--- src/rtl/drm_arb_ctrl_if.sv ---
// Client-side bus of drm_arb_ctrl: two request channels, their read responses
// and the clear-done flag. master = client engines, slave = arbiter.
interface drm_arb_ctrl_if #(
    parameter int ADDR_WIDTH = 12,
    parameter int DATA_WIDTH = 32
);
    logic                  req0_valid;
    logic                  req0_we;
    logic [ADDR_WIDTH-1:0] req0_addr;
    logic [DATA_WIDTH-1:0] req0_wdata;
    logic                  req0_ready;

    logic                  req1_valid;
    logic                  req1_we;
    logic [ADDR_WIDTH-1:0] req1_addr;
    logic [DATA_WIDTH-1:0] req1_wdata;
    logic                  req1_ready;

    logic                  rsp0_valid;
    logic                  rsp1_valid;
    logic [DATA_WIDTH-1:0] rsp_rdata;
    logic                  init_done;

    modport master (
        output req0_valid, req0_we, req0_addr, req0_wdata,
        output req1_valid, req1_we, req1_addr, req1_wdata,
        input  req0_ready, req1_ready,
        input  rsp0_valid, rsp1_valid, rsp_rdata, init_done
    );

    modport slave (
        input  req0_valid, req0_we, req0_addr, req0_wdata,
        input  req1_valid, req1_we, req1_addr, req1_wdata,
        output req0_ready, req1_ready,
        output rsp0_valid, rsp1_valid, rsp_rdata, init_done
    );
endinterface

--- src/rtl/drm_arb_ctrl.sv ---
// Round-robin two-requester arbiter for a simple dual-port block RAM with
// 1-cycle read latency; clears the RAM after reset before accepting requests.
module drm_arb_ctrl #(
    parameter int                    ADDR_WIDTH = 12,
    parameter int                    DATA_WIDTH = 32,
    parameter bit                    INIT_CLEAR = 1'b1,
    parameter logic [DATA_WIDTH-1:0] INIT_VALUE = '0
) (
    input  logic                  clk,
    input  logic                  rst_n,
    drm_arb_ctrl_if.slave         bus,
    output logic                  ram_wr_en,
    output logic [ADDR_WIDTH-1:0] ram_wr_addr,
    output logic [DATA_WIDTH-1:0] ram_wr_data,
    output logic [ADDR_WIDTH-1:0] ram_rd_addr,
    input  logic [DATA_WIDTH-1:0] ram_rd_data,
    output logic                  ram_rst
);

    typedef enum logic {
        ST_INIT,
        ST_RUN
    } state_e;

    localparam state_e                RESET_STATE = INIT_CLEAR ? ST_INIT : ST_RUN;
    localparam logic [ADDR_WIDTH-1:0] LAST_ADDR   = '1;

    state_e                state_q, state_d;
    logic [ADDR_WIDTH-1:0] clr_cnt_q, clr_cnt_d;
    logic [ADDR_WIDTH-1:0] rd_addr_q;
    logic                  last_grant_q;   // 1 = requester 1 won the most recent grant
    logic                  rsp0_q, rsp1_q;
    logic                  grant0, grant1;

    // NOTE: every signal driven here gets a default before the case statement,
    // so no path leaves one unassigned and no latch is inferred.
    always_comb begin
        state_d     = state_q;
        clr_cnt_d   = clr_cnt_q;
        grant0      = 1'b0;
        grant1      = 1'b0;
        ram_wr_en   = 1'b0;
        ram_wr_addr = '0;
        ram_wr_data = '0;
        ram_rd_addr = rd_addr_q;

        // Gating on rst_n keeps the RAM write port quiet while reset is held.
        if (rst_n) begin
            unique case (state_q)
                ST_INIT: begin
                    ram_wr_en   = 1'b1;
                    ram_wr_addr = clr_cnt_q;
                    ram_wr_data = INIT_VALUE;
                    clr_cnt_d   = clr_cnt_q + 1'b1;
                    if (clr_cnt_q == LAST_ADDR) begin
                        state_d = ST_RUN;
                    end
                end
                ST_RUN: begin
                    grant0 = bus.req0_valid && (!bus.req1_valid || last_grant_q);
                    grant1 = bus.req1_valid && (!bus.req0_valid || !last_grant_q);
                    if (grant0) begin
                        if (bus.req0_we) begin
                            ram_wr_en   = 1'b1;
                            ram_wr_addr = bus.req0_addr;
                            ram_wr_data = bus.req0_wdata;
                        end else begin
                            ram_rd_addr = bus.req0_addr;
                        end
                    end
                    if (grant1) begin
                        if (bus.req1_we) begin
                            ram_wr_en   = 1'b1;
                            ram_wr_addr = bus.req1_addr;
                            ram_wr_data = bus.req1_wdata;
                        end else begin
                            ram_rd_addr = bus.req1_addr;
                        end
                    end
                end
                default: state_d = RESET_STATE;
            endcase
        end
    end

    // NOTE: state registers use non-blocking assignments so every flop samples
    // the pre-edge values regardless of evaluation order.
    always_ff @(posedge clk or negedge rst_n) begin
        if (!rst_n) begin
            state_q      <= RESET_STATE;
            clr_cnt_q    <= '0;
            last_grant_q <= 1'b1;
            rd_addr_q    <= '0;
            rsp0_q       <= 1'b0;
            rsp1_q       <= 1'b0;
        end else begin
            state_q   <= state_d;
            clr_cnt_q <= clr_cnt_d;
            rd_addr_q <= ram_rd_addr;
            if (grant0 || grant1) begin
                last_grant_q <= grant1;
            end
            rsp0_q <= grant0 && !bus.req0_we;
            rsp1_q <= grant1 && !bus.req1_we;
        end
    end

    // RAM output is unregistered, so read data arrives with the response pulse.
    assign bus.req0_ready = grant0;
    assign bus.req1_ready = grant1;
    assign bus.rsp0_valid = rsp0_q;
    assign bus.rsp1_valid = rsp1_q;
    assign bus.rsp_rdata  = ram_rd_data;
    assign bus.init_done  = (state_q == ST_RUN);
    assign ram_rst        = ~rst_n;

endmodule

--- src/flat_wrapper.sv ---
// flat-port wrapper written by rule: the top's interface ports become plain ports
module drm_arb_ctrl_flat 
#(
    parameter int                    ADDR_WIDTH = 12,
    parameter int                    DATA_WIDTH = 32,
    parameter bit                    INIT_CLEAR = 1'b1,
    parameter logic [DATA_WIDTH-1:0] INIT_VALUE = '0
)
  (clk, rst_n, ram_wr_en, ram_wr_addr, ram_wr_data, ram_rd_addr, ram_rd_data, ram_rst, bus_req0_valid, bus_req0_we, bus_req0_addr, bus_req0_wdata, bus_req1_valid, bus_req1_we, bus_req1_addr, bus_req1_wdata, bus_req0_ready, bus_req1_ready, bus_rsp0_valid, bus_rsp1_valid, bus_rsp_rdata, bus_init_done);
  drm_arb_ctrl_if #(.ADDR_WIDTH(ADDR_WIDTH), .DATA_WIDTH(DATA_WIDTH)) bus_i ();
  input  logic clk;
  input  logic rst_n;
  output logic ram_wr_en;
  output logic [ADDR_WIDTH-1:0] ram_wr_addr;
  output logic [DATA_WIDTH-1:0] ram_wr_data;
  output logic [ADDR_WIDTH-1:0] ram_rd_addr;
  input  logic [DATA_WIDTH-1:0] ram_rd_data;
  output logic ram_rst;
  input wire logic [$bits(bus_i.req0_valid)-1:0] bus_req0_valid;
  input wire logic [$bits(bus_i.req0_we)-1:0] bus_req0_we;
  input wire logic [$bits(bus_i.req0_addr)-1:0] bus_req0_addr;
  input wire logic [$bits(bus_i.req0_wdata)-1:0] bus_req0_wdata;
  input wire logic [$bits(bus_i.req1_valid)-1:0] bus_req1_valid;
  input wire logic [$bits(bus_i.req1_we)-1:0] bus_req1_we;
  input wire logic [$bits(bus_i.req1_addr)-1:0] bus_req1_addr;
  input wire logic [$bits(bus_i.req1_wdata)-1:0] bus_req1_wdata;
  output wire logic [$bits(bus_i.req0_ready)-1:0] bus_req0_ready;
  output wire logic [$bits(bus_i.req1_ready)-1:0] bus_req1_ready;
  output wire logic [$bits(bus_i.rsp0_valid)-1:0] bus_rsp0_valid;
  output wire logic [$bits(bus_i.rsp1_valid)-1:0] bus_rsp1_valid;
  output wire logic [$bits(bus_i.rsp_rdata)-1:0] bus_rsp_rdata;
  output wire logic [$bits(bus_i.init_done)-1:0] bus_init_done;
  assign bus_i.req0_valid = bus_req0_valid;
  assign bus_i.req0_we = bus_req0_we;
  assign bus_i.req0_addr = bus_req0_addr;
  assign bus_i.req0_wdata = bus_req0_wdata;
  assign bus_i.req1_valid = bus_req1_valid;
  assign bus_i.req1_we = bus_req1_we;
  assign bus_i.req1_addr = bus_req1_addr;
  assign bus_i.req1_wdata = bus_req1_wdata;
  assign bus_req0_ready = bus_i.req0_ready;
  assign bus_req1_ready = bus_i.req1_ready;
  assign bus_rsp0_valid = bus_i.rsp0_valid;
  assign bus_rsp1_valid = bus_i.rsp1_valid;
  assign bus_rsp_rdata = bus_i.rsp_rdata;
  assign bus_init_done = bus_i.init_done;
  drm_arb_ctrl #(.ADDR_WIDTH(ADDR_WIDTH), .DATA_WIDTH(DATA_WIDTH), .INIT_CLEAR(INIT_CLEAR), .INIT_VALUE(INIT_VALUE)) u_core (.clk(clk), .rst_n(rst_n), .bus(bus_i), .ram_wr_en(ram_wr_en), .ram_wr_addr(ram_wr_addr), .ram_wr_data(ram_wr_data), .ram_rd_addr(ram_rd_addr), .ram_rd_data(ram_rd_data), .ram_rst(ram_rst));
endmodule
--- config.mk ---
export PLATFORM = ihp-sg13g2
export DESIGN_NAME = drm_arb_ctrl_flat
export DESIGN_NICKNAME = d
export VERILOG_FILES = /design/src/rtl/drm_arb_ctrl_if.sv /design/src/rtl/drm_arb_ctrl.sv /design/src/flat_wrapper.sv
export SDC_FILE = /design/constraint.sdc
export NUM_CORES = 1
export LEC_CHECK = 0
export BUFFER_PORTS_ARGS = -buffer_cell sg13g2_buf_2
export CAP_MARGIN = 20
export CORE_ASPECT_RATIO = 0.8
export CORE_MARGIN = 20
export CORE_UTILIZATION = 25
export CTS_CLUSTER_DIAMETER = 120
export DETAILED_ROUTE_END_ITERATION = 12
export GPL_TIMING_DRIVEN = 1
export PLACE_DENSITY = 0.61
export SETUP_SLACK_MARGIN = 0.2
export SLEW_MARGIN = 20
export SYNTH_ARGS = -nofsm -noshare
export SYNTH_HDL_FRONTEND = slang
export SYNTH_SLANG_ARGS = --single-unit
export TNS_END_PERCENT = 10
--- constraint.sdc ---
create_clock -name clk -period 1.26 [get_ports clk]
set_clock_uncertainty 0.1 [all_clocks]
set_input_delay 0.252 -clock clk [delete_from_list [all_inputs] [get_ports clk]]
set_output_delay 0.252 -clock clk [all_outputs]
set_load 0.005 [all_outputs]
==> results_dict.tcl, run 1 <==
set metrics [dict create \
    tns_ns -11.46 \
    h-tree-depth 2 \
    wl_metal2_mm 7.98 \
    syn_to_final_growth_pct 63.0 \
    finalHoldViolCount 0 \
    n_tap_cell 0 \
    grt_pass1_vias 2772 \
    detail_route.wl_per_cell_um 27.9 \
    synth_top_area_cell "dfrbpq_1" \
    metal4_length_um 445 \
    yosys_register_bits 28 \
    final_cells 487 \
    hold_class "in2reg" \
    layout_commonest_cell "buf_2" \
    drc 0 \
    start_util_pct 26.4 \
    timing.fmax_ghz 0.621 \
    die_h_um 147 \
    drv_fanout 0 \
    ios 221 \
    num-nets-final 612 \
    violations "negative setup slack" \
    core_sq_um 13700 \
    finalCritPeriodShare_pct 128 \
    ant_nets 0 \
    synth_seq_area_share_pct 38.1 \
    relSlewSlack_pct 90.5 \
    hpwl_mm 11.3 \
    setup_slack_ns -0.350 \
    final_cell_mix "buf_2 (177), buf_1 (59), a22oi_1 (44), nor2_1 (35), inv_1 (25)" \
    cp_cell_sequence "buf_1 > nand3_1 > nor2b_1 > buf_8 > buf_8 > nor3_2 > a221oi_1 > buf_1 > buf_2 > buf_2 > buf_2 > buf_2 > buf_1 > buf_1" \
    yosys_warnings 1 \
    ir_drop_mv 7.03 \
    max_stage_delay_ns 0.20 \
    cts_tree "done" \
    slew_violations 0 \
    netlist_area_sq_um 3600 \
    vias 2694 \
    synth_area_per_cell_sq_um 13.0 \
    drt_iter0_markers 125 \
    dieArea_sq_um 25700 \
    cp-end-kind "flip-flop" \
    power_mw 2.21 \
    whs_ns 0.156 \
    grt_overflow 0 \
    clk_pin_slew_ns 0.05 \
    wl_mm 13.6 \
    grtUsageTotal_pct 6.90 \
    timing.final.crit_period_ns 1.61 \
    utilization_pct 43.0 \
    dp_cells 452 \
    grt_pass1_wl_mm 20.1 \
    start_kind "flip-flop" \
    outcome "complete, but fails checks" \
    tightest_slew_ns 0.239 \
    yosysUniqueCellTypes 22 \
    grt_start_max_net_pins 9 \
    required_ns 1.24 \
    finalSetupViolCount 60 \
    top_layer_used "Metal4" \
    num_rows 27 \
    viasPerCell 5.53 \
    cts_buffers 5 \
    cts.sinks 28 \
    place_area_sq_um 5310 \
    worst-endpoint-arrival_ns 1.59 \
    drive_gt1_share_pct 45.4 \
    p_per_area_nw_per_um2 376 \
    gp_congestion 0.540 \
    firstDrtPassIters 4 \
    maxCapViolations 0 \
    routed-wl-metal3_mm 5.16 \
    leakage_nw 524 \
    post-place-ws_ns -0.251 \
    design_area_sq_um 5880 \
    antenna_found_initial 0 \
    clock_latency_ns 0.20 \
    synth_area_leaders "dfrbpq_1 (38%), a22oi_1 (13%), buf_1 (9.1%)" \
    synth_nets 403 \
    insertedDiodeCount 0 \
    synthCells 277 \
    io_buffers 156 \
    root_buffer "buf_4" \
    die_w_um 174 \
    clock_path_buffers 2 \
    rsz0062_at_grt "yes" \
    cp_max_fo 8 \
    synth_top_area_share_pct 38.1 \
    crit_type "reg2reg" \
    slowest_stage "dfrbpq_2" \
]
-- final timing paths --
path / cells after the start / slack (ns) / endpoint / from
min in group asynchronous: 2 / 0.22 / u_core.rd_addr_q[0] / rst_n
hold reg to reg: 1 / 0.19 / u_core.clr_cnt_q[3] / u_core.clr_cnt_q[3]
setup reg to reg: 14 / -0.35 / u_core.rd_addr_q[2] / u_core.bus.init_done
hold / removal: 3 / 0.16 / u_core.rd_addr_q[9] / bus_req1_addr[9]
setup / recovery: 14 / -0.35 / u_core.rd_addr_q[2] / u_core.bus.init_done
max in group asynchronous: 4 / 0.33 / u_core.rd_addr_q[9] / rst_n
-- critical path, delay by kind of cell, from the launching register on --
| family | cells | cell delay (ns) |
|---|---|---|
| AO/OA/AOI/OAI | 1 | 0.12 |
| buffers and inverters | 10 | 0.82 |
| flip-flops | 1 | 0.20 |
| AND/OR/NAND/NOR | 3 | 0.25 |
-- registers in the layout, summed over array words and instances (netlist names) --
register / count
u_core.clr_cnt_q: 12
u_core.bus.rsp1_valid: 1
u_core.bus.init_done: 1
u_core.last_grant_q: 1
u_core.bus.rsp0_valid: 1
u_core.rd_addr_q: 12
-- power by group --
part	switching (mW)	internal [mW]	total (mW)
Combinational	0.207	0.242	0.449
Sequential	0.0497	1.34	1.39
Clock	0.196	0.174	0.370
-- synth_stat cells, drive strengths merged --
library cell  instances
a221oi               12
and4                  1
nor2b                 4
inv                  25
nand3                 4
a22oi                44
a21oi                 2
nand2b                1
a21o                  1
and3                  2
nand4                 2
o21ai                13
dfrbpq               28
xor2                  5
xnor2                 7
nor3                 15
nand2                20
buf                  53
nor2                 37
nand3b                1
-- what timing repair did --
action	CTS	global route
gates resized for setup	36	7
setup buffers	24	3
setup endpoints to repair	82	85
hold buffers	0	0
pin swaps	9	5
-- layer usage --
| metal | up-vias | global-route usage [%] |
|---|---|---|
| Metal2 | 1240 | 19.1 |
| Metal3 | 79 | 9.47 |
| Metal4 | 0 | 0.357 |
| Metal5 | - | 0 |
| Metal1 | 1375 | - |
-- cell families after synthesis --
kind of cell           synth area share [%]
AO/OA/AOI/OAI                          22.2
XOR/XNOR                               4.84
buffers and inverters                  14.9
flip-flops                             38.1
AND/OR/NAND/NOR                        20.0
-- layout make-up --
| class | count | area (sq um) |
|---|---|---|
| Sequential cell | 28 | 1380 |
| Clock buffer | 8 | 94.3 |
| Multi-Input combinational cell | 171 | 1750 |
| Inverter | 25 | 136 |
| Fill cell | 887 | 7790 |
| Timing Repair Buffer | 255 | 2510 |
No activity file was read; power rests on OpenSTA's default activity.
==> inputs of run 2 (changes only) <==
HOLD_SLACK_MARGIN = 0.03   (was default)
SKIP_LAST_GASP = 1   (was default)
==> run 2 against run 1 <==
The run still ends with negative setup slack unresolved; clock-buffer cell count stayed put; worst setup slack better by 0.0029 ns; cell area decreased by 2.3%; via count fell by 0.41%; first-iteration DRC count up 9.6%; fmax up 0.18%.
==> results_dict.tcl, run 2 (synthesis gave the netlist of run 1 again) <==
set metrics [dict create \
    die_h_um 147 \
    p_per_area_nw_per_um2 380 \
    utilization_pct 42.0 \
    drt_iter0_markers 137 \
    leakage_nw 528 \
    insertedDiodeCount 0 \
    r2r-start "u_core.bus.init_done" \
    grt_pass1_wl_mm 19.8 \
    final_cell_mix "buf_2 (173), buf_1 (66), a22oi_1 (44), nor2_1 (37), dfrbpq_1 (27)" \
    relSlewSlack_pct 90.5 \
    start_kind "flip-flop" \
    gp_congestion 0.540 \
    syn_to_final_growth_pct 59.3 \
    grt_overflow 0 \
    maxCapViolations 0 \
    wl_mm 13.5 \
    clock_latency_ns 0.20 \
    rsz0062_at_grt "yes" \
    clock_path_buffers 2 \
    drc 0 \
    detail_route.wl_per_cell_um 27.7 \
    start_util_pct 26.4 \
    outcome "complete, but fails checks" \
    firstDrtPassIters 4 \
    setup_slack_ns -0.347 \
    cp_max_fo 8 \
    slew_violations 0 \
    h-tree-depth 2 \
    hpwl_mm 11.3 \
    hold_buffers 0 \
    place_area_sq_um 5310 \
    crit_type "reg2reg" \
    power_mw 2.18 \
    viasPerCell 5.51 \
    num_rows 27 \
    n_fill_cell 894 \
    worst-endpoint-arrival_ns 1.59 \
    violations "negative setup slack" \
    design_area_sq_um 5740 \
    root_buffer "buf_4" \
    post-place-ws_ns -0.251 \
    core_sq_um 13700 \
    cts_buffers 5 \
    timing.fmax_ghz 0.622 \
    final_cells 487 \
    crit_path_start "u_core.bus.init_done" \
    ant_nets 0 \
    die_w_um 174 \
    finalCritPeriodShare_pct 128 \
    grt_pass1_vias 2758 \
    ios 221 \
    grtUsageTotal_pct 6.83 \
    drive_gt1_share_pct 42.1 \
    dieArea_sq_um 25700 \
    cts_tree "done" \
    finalSetupViolCount 60 \
    timing.final.crit_period_ns 1.61 \
    antenna_found_initial 0 \
    n_tap_cell 0 \
    layout_commonest_cell "buf_2" \
    biggestRegsByFlops "u_core.clr_cnt_q: 12 flops, u_core.rd_addr_q: 12 flops" \
    clk_pin_slew_ns 0.05 \
    cts.sinks 28 \
    dp_cells 452 \
    required_ns 1.24 \
    ir_drop_mv 7.96 \
    finalHoldViolCount 0 \
    vias 2683 \
    grt_start_max_net_pins 9 \
    tightest_slew_ns 0.239 \
    drv_fanout 0 \
    io_buffers 156 \
    cp-end-kind "flip-flop" \
    num-nets-final 612 \
    hold_class "in2reg" \
    hp-start "bus_req1_addr[1]" \
]
run 2: final timing paths:
path	end	cells past startpoint	slack, ns
max	u_core.rd_addr_q[2]	14	-0.35
min	u_core.rd_addr_q[1]	3	0.16
max reg2reg	u_core.rd_addr_q[2]	14	-0.35
min reg2reg	u_core.clr_cnt_q[7]	1	0.20
max in group asynchronous	u_core.clr_cnt_q[8]	4	0.28
min in group asynchronous	u_core.rd_addr_q[11]	2	0.26
run 2: cell type report:
type	count	area [sq um]	area share, %
Timing Repair Buffer	255	2400	41.9
Multi-Input combinational cell	171	1730	30.2
Inverter	25	136	2.37
Sequential cell	28	1370	23.9
Clock buffer	8	94.3	1.64
run 2: per-stage QoR:
step / TNS [ns] / hold slack (ns)
global placement: -6.68 / 0.178
global route: -19.31 / 0.150
finish: -13.13 / 0.158
CTS: -13.02 / 0.146
floorplan: 0 / 0.166
detailed placement: -8.48 / 0.183
run 2: layer usage:
| metal | vias to the layer above | routed length [um] | track usage (%) | part of all wire [%] |
|---|---|---|---|---|
| Metal3 | 79 | 5130 | 9.41 | 38 |
| Metal1 | 1376 | - | - | - |
| Metal2 | 1228 | 7750 | 18.8 | 57 |
| Metal4 | 0 | 619 | 0.339 | 4.6 |
| Metal5 | - | 0 | 0 | 0 |
run 2: where the power goes:
group	switching (mW)	total (mW)	internal [mW]
clock	0.194	0.369	0.174
combinational	0.201	0.427	0.226
sequential	0.0488	1.38	1.33
run 2: repair_timing:
| item | in CTS | in global routing |
|---|---|---|
| pin swaps | 6 | 2 |
| gates cloned | 0 | 0 |
| gates resized for setup | 17 | 1 |
| setup endpoints to repair | 82 | 85 |
| setup buffers | 24 | 3 |
run 2: critical path, stage by stage, from the launching register on:
cell	delay, ns
dfrbpq_2	0.20
buf_1	0.08
nand3_1	0.11
nor2b_1	0.13
buf_8	0.12
buf_8	0.07
nor3_2	0.03
a221oi_1	0.12
buf_1	0.13
buf_2	0.08
buf_1	0.06
buf_1	0.06
buf_1	0.06
buf_1	0.07
buf_1	0.07
